==> config.mk <==
export PLATFORM = asap7
export DESIGN_NAME = game_sequencer
export DESIGN_NICKNAME = d
export VERILOG_FILES = /design/src/rtl/game_sequencer.sv
export SDC_FILE = /design/constraint.sdc
export NUM_CORES = 1
export LEC_CHECK = 0
export BUFFER_PORTS_ARGS = -buffer_cell BUFx2_ASAP7_75t_R
export CORE_MARGIN = 0.75
export CORE_UTILIZATION = 55
export CORNER = TC
export CTS_CLUSTER_SIZE = 8
export DETAILED_ROUTE_END_ITERATION = 7
export GPL_TIMING_DRIVEN = 0
export PLACE_DENSITY = 0.79
export SKIP_LAST_GASP = 1
export SYNTH_ARGS = -nofsm -noshare
export SYNTH_HDL_FRONTEND = slang
export SYNTH_SLANG_ARGS = --single-unit
==> constraint.sdc <==
# times in ps, capacitances in fF
create_clock -name clk -period 900 [get_ports clk]
set_clock_uncertainty 10 [all_clocks]
set_input_delay 180 -clock clk [delete_from_list [all_inputs] [get_ports clk]]
set_output_delay 180 -clock clk [all_outputs]
set_load 0.5 [all_outputs]
==> src/rtl/game_sequencer.sv <==
// ---------------------------------------------------------------------------
// game_sequencer : pitch-by-pitch baseball game sequencer driving a base tracker
// Optional walk-off ending: GAME_SEQUENCER_WALKOFF_EN.  Revision 1.0
// ---------------------------------------------------------------------------
`default_nettype none

module game_sequencer #(
  parameter int INNINGS = 9,
  parameter int SCORE_W = 5
) (
  input  logic               clk,
  input  logic               reset_n,
  input  logic               ev_valid,
  input  logic [2:0]         ev_code,
  output logic               ev_ready,
  input  logic [2:0]         base,
  output logic [3:0]         hit,
  output logic [1:0]         balls,
  output logic [1:0]         strikes,
  output logic [1:0]         outs,
  output logic [3:0]         inning,
  output logic               half,
  output logic [SCORE_W-1:0] score_away,
  output logic [SCORE_W-1:0] score_home,
  output logic               game_over
);

`ifdef GAME_SEQUENCER_WALKOFF_EN
  localparam bit WALKOFF = 1'b1;
`else
  localparam bit WALKOFF = 1'b0;
`endif

  localparam logic [2:0] EV_BALL   = 3'd0;
  localparam logic [2:0] EV_STRIKE = 3'd1;
  localparam logic [2:0] EV_FOUL   = 3'd2;
  localparam logic [2:0] EV_OUT    = 3'd3;
  localparam logic [3:0] REG_INN   = 4'(INNINGS);

  typedef enum logic [1:0] {PLAY, SETTLE, CHANGE, OVER} state_t;
  state_t state;

  logic [2:0]         runs;
  logic [SCORE_W:0]   away_sum, home_sum;
  logic [SCORE_W-1:0] away_sat, home_sat;
  logic               is_out;
  logic               late_inning;

  // base is {1st,2nd,3rd}; a walk credits runs exactly like a single
  always_comb begin
    runs = 3'd0;
    case (ev_code)
      EV_BALL, 3'd4: runs = {2'b00, base[0]};
      3'd5:          runs = {2'b00, base[1]} + {2'b00, base[0]};
      3'd6:          runs = {2'b00, base[2]} + {2'b00, base[1]} + {2'b00, base[0]};
      3'd7:          runs = {2'b00, base[2]} + {2'b00, base[1]} + {2'b00, base[0]} + 3'd1;
      default:       runs = 3'd0;
    endcase
  end

  assign away_sum    = {1'b0, score_away} + (SCORE_W+1)'(runs);
  assign home_sum    = {1'b0, score_home} + (SCORE_W+1)'(runs);
  assign away_sat    = away_sum[SCORE_W] ? '1 : away_sum[SCORE_W-1:0];
  assign home_sat    = home_sum[SCORE_W] ? '1 : home_sum[SCORE_W-1:0];
  assign is_out      = (ev_code == EV_OUT) || (ev_code == EV_STRIKE && strikes == 2'd2);
  assign late_inning = (inning >= REG_INN);

  always_ff @(posedge clk or negedge reset_n) begin
    if (!reset_n) begin
      state      <= PLAY;
      ev_ready   <= 1'b1;
      hit        <= 4'b0000;
      balls      <= 2'd0;
      strikes    <= 2'd0;
      outs       <= 2'd0;
      inning     <= 4'd1;
      half       <= 1'b0;
      score_away <= '0;
      score_home <= '0;
      game_over  <= 1'b0;
    end else begin
      case (state)
        PLAY: begin
          if (ev_valid) begin
            if (is_out) begin
              balls   <= 2'd0;
              strikes <= 2'd0;
              if (outs == 2'd2) begin
                // third out: homer pulse sweeps the bases without crediting runs
                outs     <= 2'd3;
                hit      <= 4'b0001;
                state    <= CHANGE;
                ev_ready <= 1'b0;
              end else begin
                outs <= outs + 2'd1;
              end
            end else if (ev_code == EV_STRIKE) begin
              strikes <= strikes + 2'd1;
            end else if (ev_code == EV_FOUL) begin
              if (strikes < 2'd2) strikes <= strikes + 2'd1;
            end else if (ev_code == EV_BALL && balls != 2'd3) begin
              balls <= balls + 2'd1;
            end else begin
              // ball four or any hit: one-hot pulse, 1000 = single ... 0001 = homer
              hit      <= (ev_code == EV_BALL) ? 4'b1000 : (4'b1000 >> ev_code[1:0]);
              balls    <= 2'd0;
              strikes  <= 2'd0;
              state    <= SETTLE;
              ev_ready <= 1'b0;
              if (half) score_home <= home_sat;
              else      score_away <= away_sat;
            end
          end
        end
        SETTLE: begin
          hit <= 4'b0000;
          if (WALKOFF && half && late_inning && score_home > score_away) begin
            game_over <= 1'b1;
            state     <= OVER;
            ev_ready  <= 1'b0;
          end else begin
            state    <= PLAY;
            ev_ready <= 1'b1;
          end
        end
        CHANGE: begin
          hit  <= 4'b0000;
          outs <= 2'd0;
          if (!half) begin
            if (WALKOFF && late_inning && score_home > score_away) begin
              game_over <= 1'b1;
              state     <= OVER;
              ev_ready  <= 1'b0;
            end else begin
              half     <= 1'b1;
              state    <= PLAY;
              ev_ready <= 1'b1;
            end
          end else if ((late_inning && score_home != score_away) || inning == 4'd15) begin
            game_over <= 1'b1;
            state     <= OVER;
            ev_ready  <= 1'b0;
          end else begin
            half     <= 1'b0;
            inning   <= inning + 4'd1;
            state    <= PLAY;
            ev_ready <= 1'b1;
          end
        end
        default: begin
          ev_ready <= 1'b0;
        end
      endcase
    end
  end

endmodule

`default_nettype wire

==> run summary, run 1 <==
H-tree Lvls - 2
area post-placement - 34.3 um^2
dominant cells by area after synthesis - DFFASRHQNx1, AO21x1, INVx1
sequential share of power - 36.7%
CP cell instances - BUFx2 -> FAx1 -> XNOR2x1 -> OA21x2 -> OA21x2 -> OAI21x1 -> MAJx2 -> MAJx2 -> OA211x2 -> AOI221x1
Max rail drop VDD - 0.00105 V
CP startpoint kind - primary input
WL final - 504 um
Cell Area, Synth - 29.1 um^2
share of cells above drive strength 1 - 30.0%
core area - 50.8 um^2
Mapped Cells - 224
area leader, netlist - DFFASRHQNx1
Arr. time, crit path - 488 ps
Tightest Hold Check Type - flip-flop to flip-flop
Antenna diodes - 0
Worst-path clk slew - 29 ps
WL per Instance - 1.46 um
clock root cell - BUFx2
register area - 11.0 um^2
first-pass GRT wire length - 872 um
IO Port Bufs - 33
f_max - 2140 MHz
critical path peak fanout - 6
post-synthesis average cell area - 0.130 um^2
post-DP HPWL - 391 um
Clock power frac - 15.5%
Pleak - 0.0248 uW
outcome - complete, no violations
net switching power - 73.4 uW
first drt pass iteration count - 2
Relative slew margins - 56.3%
worst endpoint required time - 920 ps
Gate power share - 47.8%
sequential-to-total area share from yosys stat - 37.7%
Synth Flop Type - DFFASRHQNx1
post-route setup TNS - 0 ps
cts hold-fix bufs - 0
minimum clock period - 467 ps
CTS sink cnt - 29
Nets - 302
slowest CP cell - FAx1
GR Overflow Total - 0
period utilization - 51.9%
ANT nets after route - 0
total track usage - 8.67%
CP max stage delay - 58 ps
RSZ-0062 raised after global routing - false
cell with the most instances after synthesis - INVx1
Placer Congestion - 0.549
synth-to-layout area growth - 20.6%
Die Ht - 8.78 um
synthesized flop and latch total - 29
pwr/cell area - 5420 nW/um^2
# Post-CTS Setup Buffers - 0
Multi-input gate area - 15.4 um^2
vias per cell - 6.40
Clock Path Buffers - 2
FILL cells - 279
vias in the first global route - 2,043
P_int - 117 uW
Row Count - 26
number of gates resized after CTS - 0
Die Footprint - 77.1 um^2
Post-synth top cells - INVx1, DFFASRHQNx1, AO21x1
Power, Total - 190 uW
CP delay by family, top - adder cells
kind of critical path - primary input to flip-flop
starting density of the core - 57.4%
pins over their slew limit - 0
asr flop ratio synth - 100%
Final Instance Area - 35.1 um^2
drt drc - 0
CP Capture Type - flip-flop
Final Hold Viols - 0
M2 wire length - 198 um
share of the synthesized area in the top cell type - 37.7%
routed via count - 2,209
largest net degree at the start of global routing - 30
switch share - 38.5%
final setup fails - 0
DR iter-0 viols - 19
Critical path buffers and inverters - 1
total I/O pin count - 36
Die X-Extent - 8.78 um
yosys warns - 1
Core Util, Final - 69.2%
max-cap violation count - 0
CTS tree - built
routed wl M3 - 244 um
WL M4 - 43 um
worst-skew pair later-pin latency - 50 ps
worst slew pin tran - 140 ps
Yosys cell types - 37
TritonCTS buffer count - 5
logic make-up (layout without fill, tap and decap cells):
kind of cell | after synthesis | count (layout) | share of synthesized area, %
AOI/OAI and AO/OA | 57 | 57 | 20.8
other | 1 | 29 | 0.150
DFF | 29 | 29 | 37.7
adders and majority gates | 5 | 5 | 2.50
xor gates and xnor gates | 11 | 11 | 6.10
buffers and inverters | 48 | 89 | 9.30
and+or+nand+nor | 73 | 73 | 23.5
per-layer routing:
| metal | vias up | track usage (%) | part of all wire, % |
|---|---|---|---|
| M1 | 858 | - | - |
| M2 | 1189 | 20.7 | 39 |
| M3 | 132 | 16.2 | 48 |
| M4 | 28 | 2.52 | 8.5 |
| M5 | 2 | 3.10 | 3.6 |
| M6 | 0 | 0 | 0 |
| M7 | - | 0 | 0 |
state kept, by name (all words and copies together) (netlist names):
name and cells:
score_away 5, outs 2, balls 2, inning 4
ev_ready 1, score_home 5, half 1, hit 4
game_over 1, strikes 2, state 2
power groups by stage:
stage | clock network, uW | registers, uW | logic [uW]
2_1_floorplan | 0 | 68.4 | 70.1
5_1_grt | 30.8 | 71.3 | 96.4
3_5_place_dp | 0 | 70.8 | 91.1
3_3_place_gp | 0 | 70.6 | 90.1
4_1_cts | 29.6 | 69.7 | 91.3
6_report | 29.5 | 69.9 | 91.1
cell usage in the layout (no fill, tap or decap), types with 2 or more instances in the layout:
master and count:
AND3x1 9, OR2x2 3, AND4x1 7, OAI21x1 8
AOI22x1 2, DFFASRHQNx1 29, AO32x1 3, OA211x2 3
AO21x1 24, AND5x1 2, AOI21x1 2, OA21x2 10
TIEHIx1 29, OA22x2 2, NAND2x1 15, INVx1 37
BUFx2 42, MAJx2 4, NOR2x1 15, OR3x1 11
XNOR2x2 10, BUFx10 2, OR4x1 6, BUFx3 4
worst paths after layout:
check | start | to | slack, ps | cells after the start
max | base[1] | score_away[0] | 433 | 10
min | game_over | game_over | 45 | 1
max reg2reg | state[1] | score_home[2] | 566 | 9
min reg2reg | game_over | game_over | 45 | 1
max in group asynchronous | reset_n | ev_ready | 673 | 1
min in group asynchronous | reset_n | score_away[3] | 133 | 1
cell type report:
class	instances	area share, %
multi-input cells	146	43.8
tie cells	29	3.61
well taps	52	4.32
plain buffers	9	2.70
repair buffers	33	6.85
clock buffers	8	2.41
inverters	39	5.02
flip-flops and latches	29	31.3
through the flow:
stage	worst slack [ps]	hold WS, ps	cells
after floorplan	422	43.9	252
after global placement	379	45.9	337
after detailed placement	374	45.8	337
after CTS	433	45.0	345
after global routing	419	47.2	345
final	433	44.7	345
No activity file was read; power rests on OpenSTA's default activity.
==> inputs of run 2 (changes only) <==
--- a/config.mk
+++ b/config.mk
@@ -5,9 +5,10 @@
 export SDC_FILE = /design/constraint.sdc
 export NUM_CORES = 1
 export LEC_CHECK = 0
+export ABC_AREA = 1
 export BUFFER_PORTS_ARGS = -buffer_cell BUFx2_ASAP7_75t_R
 export CORE_MARGIN = 0.75
-export CORE_UTILIZATION = 55
+export CORE_UTILIZATION = 53
 export CORNER = TC
 export CTS_CLUSTER_SIZE = 8
 export DETAILED_ROUTE_END_ITERATION = 7
==> constraint.sdc (replaced) <==
# times in ps, capacitances in fF
create_clock -name clk -period 391 [get_ports clk]
set_clock_uncertainty 10 [all_clocks]
set_input_delay 78.2 -clock clk [delete_from_list [all_inputs] [get_ports clk]]
set_output_delay 78.2 -clock clk [all_outputs]
set_load 0.5 [all_outputs]
==> run 2 against run 1 <==
Sequential power fell by 22%. Sequential cell count did not move. Global-route usage fell by 0.80 points. Setup slack got worse by 350 ps. Clock-buffer cell count fell by 1. Die area rose by 17%. Critical path depth did not move. First-iteration DRC count rose to 2.9 times the previous value. Combinational power fell by 70%. Cell count rose by 14%. Register-to-register slack got worse by 480 ps. Synthesized cell count rose by 19%.
==> run summary, run 2 <==
FILL cells - 369 (was 279)
Mapped Cells - 267 (was 224)
Die Footprint - 90.3 um^2 (was 77.1 um^2)
total track usage - 7.87% (was 8.67%)
final setup fails - 0 (unchanged)
post-DP HPWL - 447 um (was 391 um)
first drt pass iteration count - 3 (was 2)
drt drc - 0 (unchanged)
minimum clock period - 310 ps
routed via count - 2,298 (was 2,209)
worst endpoint required time - 412 ps (was 920 ps)
first-pass GRT wire length - 909 um (was 872 um)
cell with the most instances after synthesis - INVx1 (unchanged)
core area - 62.6 um^2 (was 50.8 um^2)
Pleak - 0.0338 uW (was 0.0248 uW)
number of gates resized after CTS - 0 (unchanged)
sequential share of power - 40.4% (was 36.7%)
Nets - 345 (was 302)
most common cell after layout, fill and taps aside - INVx1 (was BUFx2)
Final Hold Viols - 0 (unchanged)
TritonCTS buffer count - 5 (unchanged)
P_int - 87.5 uW (was 117 uW)
dominant cells by area after synthesis - DFFASRHQNx1, NAND2x1, INVx1 (was DFFASRHQNx1, AO21x1, INVx1)
yosys warns - 1 (unchanged)
post-synthesis average cell area - 0.127 um^2 (was 0.130 um^2)
IO Port Bufs - 33 (unchanged)
sequential-to-total area share from yosys stat - 32.4% (was 37.7%)
worst-skew pair later-pin latency - 50 ps (about the same)
max-cap violation count - 0 (unchanged)
net switching power - 47.1 uW (was 73.4 uW)
Yosys cell types - 33 (was 37)
Max rail drop VDD - 0.00130 V (was 0.00105 V)
Die Ht - 9.50 um (was 8.78 um)
Worst-path clk slew - 27 ps (was 29 ps)
largest net degree at the start of global routing - 30 (unchanged)
clock root cell - BUFx2 (unchanged)
Gate power share - 20.2% (was 47.8%)
RR Startpoint - strikes[0] (was state[1])
asr flop ratio synth - 100% (unchanged)
CTS sink cnt - 29 (unchanged)
vias per cell - 5.85 (was 6.40)
WL per Instance - 1.36 um (was 1.46 um)
Synth Flop Type - DFFASRHQNx1 (unchanged)
Die X-Extent - 9.50 um (was 8.78 um)
Post-synth top cells - INVx1, DFFASRHQNx1, NAND2x1 (was INVx1, DFFASRHQNx1, AO21x1)
share of cells above drive strength 1 - 29.9% (was 30.0%)
synth-to-layout area growth - 17.5% (was 20.6%)
pwr/cell area - 3370 nW/um^2 (was 5420 nW/um^2)
CTS tree - built (unchanged)
f_max - 3230 MHz
most frequent CP cell - NAND2x2
switch share - 35.0% (was 38.5%)
CP max stage delay - 68 ps (was 58 ps)
RSZ-0062 raised after global routing - false (unchanged)
starting density of the core - 54.2% (was 57.4%)
cts hold-fix bufs - 0 (unchanged)
CP Capture Type - flip-flop (unchanged)
biggest registers after layout - score_away: 5 flops, score_home: 5 flops (unchanged)
Tightest Hold Check Type - primary input to async pin (was flip-flop to flip-flop)
Relative slew margins - 58.7% (was 56.3%)
GR Overflow Total - 0 (unchanged)
Row Count - 29 (was 26)
Antenna diodes - 0 (unchanged)
Cell Area, Synth - 33.9 um^2 (was 29.1 um^2)
H-tree Lvls - 2 (unchanged)
worst slew pin tran - 132 ps (was 140 ps)
period utilization - 79.2%
post-route setup TNS - 0 ps (unchanged)
vias in the first global route - 2,218 (was 2,043)
critical path peak fanout - 5 (was 6)
share of the synthesized area in the top cell type - 32.4% (was 37.7%)
CP startpoint kind - primary input (unchanged)
Arr. time, crit path - 331 ps (was 488 ps)
WL final - 535 um (was 504 um)
area leader, netlist - DFFASRHQNx1 (unchanged)
slowest CP cell - FAx1 (unchanged)
total I/O pin count - 36 (unchanged)
Clock Path Buffers - 2 (unchanged)
most frequent cells in the layout - INVx1, BUFx2, DFFASRHQNx1, TIEHIx1, NAND2x1 (was BUFx2, INVx1, DFFASRHQNx1, TIEHIx1, AO21x1)
DR iter-0 viols - 55 (was 19)
Core Util, Final - 63.7% (was 69.2%)
kind of critical path - primary input to flip-flop (unchanged)
synthesized flop and latch total - 29 (unchanged)
CP cell instances - BUFx2 -> FAx1 -> NOR2x1 -> AOI21x1 -> AOI21x1 -> NAND2x2 -> NAND2x2 -> INVx2 -> OAI21x1 -> NAND2x2 (was BUFx2 -> FAx1 -> XNOR2x1 -> OA21x2 -> OA21x2 -> OAI21x1 -> MAJx2 -> MAJx2 -> OA211x2 -> AOI221x1)
Placer Congestion - 0.556 (was 0.549)
# Post-CTS Setup Buffers - 0 (unchanged)
outcome - complete, no violations (unchanged)
CP Launch Point - base[0] (was base[1])
Clock power frac - 39.5% (was 15.5%)
ANT nets after route - 0 (unchanged)
pins over their slew limit - 0 (unchanged)
-- run 2: cell count changes after synthesis, sizes merged, moves of 9 or more --
cell | before | now
XOR2 | 0 | 10
AOI21 | 2 | 16
NAND2 | 16 | 36
AO21 | 24 | 10
INV | 39 | 59
OAI21 | 8 | 17
NOR2 | 15 | 24
NAND3 | 0 | 10
-- run 2: cell families (layout without fill, tap and decap cells) --
group | Yosys count | in the layout | share of synthesized area, %
simple gates | 98 | 98 | 30.3
buf+inv | 66 | 106 | 10.5
compound gates | 57 | 57 | 18.9
flops | 29 | 29 | 32.4
xor+xnor | 15 | 15 | 7.17
fa+ha+maj | 1 | 1 | 0.601
other cells | 1 | 29 | 0.129
-- run 2: final timing paths --
path | to | slack [ps] | depth (start not counted)
min in group clk | hit[1] | 45 | 1
max in group asynchronous | ev_ready | 270 | 1
setup / recovery | score_home[3] | 81 | 10
hold reg to reg | hit[1] | 45 | 1
hold / removal | score_home[2] | 37 | 1
setup reg to reg | state[1] | 83 | 9
-- run 2: through the flow --
step	instances	area (um^2)	setup WS, ps	total power, uW	hold slack (ps)
after detailed placement	386	39.3	26.9	83.3	46.8
after CTS	393	39.9	81.5	135	37.4
after global placement	386	39.3	30.1	83.1	46.8
after floorplan	295	35.2	76.8	77.9	41.5
after global routing	393	39.9	68.4	139	37.8
final	393	39.9	81.4	135	36.6
-- run 2: final cells by class --
class | instances | area (um^2) | area share [%]
inverters | 59 | 2.77 | 6.95
clock buffers | 7 | 0.612 | 1.54
flip-flops and latches | 29 | 11.0 | 27.6
well taps | 58 | 1.69 | 4.24
tie cells | 29 | 1.27 | 3.18
multi-input cells | 171 | 19.3 | 48.5
repair buffers | 33 | 2.41 | 6.03
plain buffers | 7 | 0.802 | 2.01
-- run 2: power groups by stage --
stage	Clock (uW)	Combinational, uW	Sequential (uW)
3_5_place_dp	0	27.1	56.2
4_1_cts	53.9	27.1	54.3
2_1_floorplan	0	21.7	56.2
3_3_place_gp	0	26.9	56.2
6_report	53.1	27.1	54.3
5_1_grt	56.3	28.6	54.3
-- run 2: per-layer routing --
| layer | track usage, % | wire, um | vias up | part of all wire, % |
|---|---|---|---|---|
| M7 | 0 | 0 | - | 0 |
| M6 | 0 | 0 | 0 | 0 |
| M5 | 2.02 | 14 | 0 | 2.6 |
| M4 | 2.39 | 49 | 21 | 9.2 |
| M3 | 17.4 | 286 | 115 | 53 |
| M2 | 16.2 | 184 | 1236 | 34 |
| M1 | - | - | 926 | - |
-- run 2: worst max-delay path, delay by kind of cell --
family	cells	cell delay, ps
buffers and inverters	2	35
AO/OA/AOI/OAI	3	66
AND/OR/NAND/NOR	4	81
adder cells (fa/ha/maj)	1	68
==> inputs of run 3 (changes only) <==
--- a/config.mk
+++ b/config.mk
@@ -5,15 +5,15 @@
 export SDC_FILE = /design/constraint.sdc
 export NUM_CORES = 1
 export LEC_CHECK = 0
-export ABC_AREA = 1
+export ABC_AREA = 0
 export BUFFER_PORTS_ARGS = -buffer_cell BUFx2_ASAP7_75t_R
 export CORE_MARGIN = 0.75
-export CORE_UTILIZATION = 53
+export CORE_UTILIZATION = 52
 export CORNER = TC
 export CTS_CLUSTER_SIZE = 8
 export DETAILED_ROUTE_END_ITERATION = 7
 export GPL_TIMING_DRIVEN = 0
-export PLACE_DENSITY = 0.79
+export PLACE_DENSITY = 0.78
 export SKIP_LAST_GASP = 1
 export SYNTH_ARGS = -nofsm -noshare
 export SYNTH_HDL_FRONTEND = slang
==> constraint.sdc (replaced) <==
# times in ps, capacitances in fF
create_clock -name clk -period 282 [get_ports clk]
set_clock_uncertainty 10 [all_clocks]
set_input_delay 56.4 -clock clk [delete_from_list [all_inputs] [get_ports clk]]
set_output_delay 56.4 -clock clk [all_outputs]
set_load 0.5 [all_outputs]
==> run 3 against run 2 <==
The run now ends with setup timing unresolved. Register-to-register slack worse by 110 ps. Final area down 3.6%. Via count up 4.7%. Setup slack worse by 110 ps. Clock-buffer cell count up 1. Hold slack worse by 24 ps. Critical path type unchanged. Die area down 11%. Core utilization up 7.0 points. Sequential power rose to 3.9 times the previous value.
==> run summary, run 3 (same netlist as run 1, synthesis figures left out) <==
outcome - complete, but fails checks (was complete, no violations)
failing checks - setup timing
final setup fails - 18 (was 0)
total track usage - 9.15% (was 7.87%)
worst slew pin tran - 131 ps (was 132 ps)
largest net degree at the start of global routing - 30 (unchanged)
kind of critical path - primary input to flip-flop (unchanged)
Die X-Extent - 8.99 um (was 9.50 um)
P_int - 419 uW (was 87.5 uW)
Antenna diodes - 0 (unchanged)
Final Instance Area - 38.4 um^2 (was 39.9 um^2)
worst hold slack - 12.8 ps (was 36.6 ps)
FILL cells - 288 (was 369)
critical path peak fanout - 4 (was 5)
routed via count - 2,407 (was 2,298)
sequential share of power - 31.7% (was 40.4%)
Clock power frac - 15.0% (was 39.5%)
first drt pass iteration count - 3 (unchanged)
synth-to-layout area growth - 31.9% (was 17.5%)
Gate power share - 53.3% (was 20.2%)
area post-placement - 34.4 um^2 (was 39.3 um^2)
ANT nets after route - 0 (unchanged)
GR Overflow Total - 0 (unchanged)
share of cells above drive strength 1 - 37.3% (was 29.9%)
Nets - 328 (was 345)
clock root cell - BUFx2 (unchanged)
worst-skew pair later-pin latency - 51 ps (was 50 ps)
WL final - 576 um (was 535 um)
post-DP HPWL - 389 um (was 447 um)
Worst-path clk slew - 30 ps (was 27 ps)
most frequent cells in the layout - BUFx2, INVx1, DFFASRHQNx1, TIEHIx1, BUFx3 (was INVx1, BUFx2, DFFASRHQNx1, TIEHIx1, NAND2x1)
Multi-input gate area - 15.5 um^2 (was 19.3 um^2)
worst endpoint required time - 303 ps (was 412 ps)
minimum clock period - 311 ps
Final Hold Viols - 0 (unchanged)
H-tree Lvls - 2 (unchanged)
first-pass GRT wire length - 927 um (was 909 um)
setup ws final - -28.5 ps (was 81.4 ps)
starting density of the core - 53.6% (was 54.2%)
f_max - 3220 MHz
WL per Instance - 1.54 um (was 1.36 um)
register area - 11.0 um^2 (unchanged)
DR iter-0 viols - 51 (was 55)
vias per cell - 6.45 (was 5.85)
period utilization - 110%
most common cell after layout, fill and taps aside - BUFx2 (was INVx1)
cts hold-fix bufs - 0 (unchanged)
pins over their slew limit - 0 (unchanged)
drt drc - 0 (unchanged)
switch share - 37.1% (was 35.0%)
TritonCTS buffer count - 5 (unchanged)
CP Capture Type - flip-flop (unchanged)
max-cap violation count - 0 (unchanged)
Relative slew margins - 59.0% (was 58.7%)
pwr/cell area - 17,300 nW/um^2 (was 3370 nW/um^2)
Row Count - 27 (was 29)
IO Port Bufs - 33 (unchanged)
CTS tree - built (unchanged)
Final Instance Count excl. Fillers - 373 (was 393)
vias in the first global route - 2,075 (was 2,218)
Arr. time, crit path - 332 ps (was 331 ps)
Placed Instances - 339 (was 386)
total I/O pin count - 36 (unchanged)
Tightest Hold Check Type - primary input to async pin (unchanged)
RSZ-0062 raised after global routing - true (was false)
core area - 54.3 um^2 (was 62.6 um^2)
Max rail drop VDD - 0.00320 V (was 0.00130 V)
biggest registers after layout - score_away: 5 flops, score_home: 5 flops (unchanged)
Clock Path Buffers - 2 (unchanged)
net switching power - 247 uW (was 47.1 uW)
Core Util, Final - 70.8% (was 63.7%)
Placer Congestion - 0.548 (was 0.556)
CTS sink cnt - 29 (unchanged)
Die Footprint - 80.7 um^2 (was 90.3 um^2)
Setup WS pre-CTS - -114 ps (was 26.9 ps)
Pleak - 0.0306 uW (was 0.0338 uW)
CP startpoint kind - primary input (unchanged)
Die Ht - 8.99 um (was 9.50 um)
[run 3: through the flow]
step           setup TNS (ps)  total power, uW
6_report                 -277              666
5_1_grt                  -393              693
4_1_cts                  -285              659
3_5_place_dp            -1127              518
3_3_place_gp            -1098              514
2_1_floorplan            -556              443
[run 3: power by group through the flow]
stage | Clock (uW) | Sequential (uW) | Combinational, uW
CTS | 101 | 211 | 347
global route | 105 | 215 | 373
floorplan | 0 | 218 | 225
finish | 100 | 211 | 355
global placement | 0 | 225 | 289
detailed placement | 0 | 225 | 292
[run 3: final timing paths]
| kind | start | endpoint | slack (ps) | depth (start not counted) |
|---|---|---|---|---|
| max | base[1] | score_away[0] | -29 | 10 |
| min | reset_n | outs[0] | 13 | 1 |
| max reg2reg | score_home[0] | state[1] | -22 | 8 |
| min reg2reg | game_over | game_over | 45 | 1 |
| max in group asynchronous | reset_n | inning[0] | 186 | 1 |
| min in group clk | ev_code[0] | hit[3] | 27 | 3 |
[run 3: routing by layer]
| layer | wire length, um | up-vias | GRT usage [%] |
|---|---|---|---|
| M7 | 0 | - | 0 |
| M4 | 53 | 25 | 2.52 |
| M1 | - | 911 | - |
| M5 | 18 | 0 | 2.64 |
| M6 | 0 | 0 | 0 |
| M2 | 220 | 1312 | 22.1 |
| M3 | 284 | 159 | 17.4 |
[run 3: cell type report]
class                      count  share of cell area (%)
sequential                    29                    28.6
clock buffer                   8                    2.39
tap                           54                    4.10
multi-input combinational    146                    40.3
timing repair buffer          60                    14.0
inverter                      39                    4.66
tie                           29                    3.30
buffer                         8                    2.58
[run 3: critical path: stages]
cell      delay, ps
BUFx12f          13
FAx1             42
XNOR2x2          34
OA21x2           20
OA21x2           26
OAI21x1          15
MAJx2            37
MAJx2            33
OA211x2          36
AOI221x1         17
[run 3: what timing repair did]
action | 4_1_cts | 5_1_grt
gates resized for setup | 17 | 0
pin swaps | 23 | 20
setup buffers | 23 | 6
endpoints found under the setup margin | 21 | 23
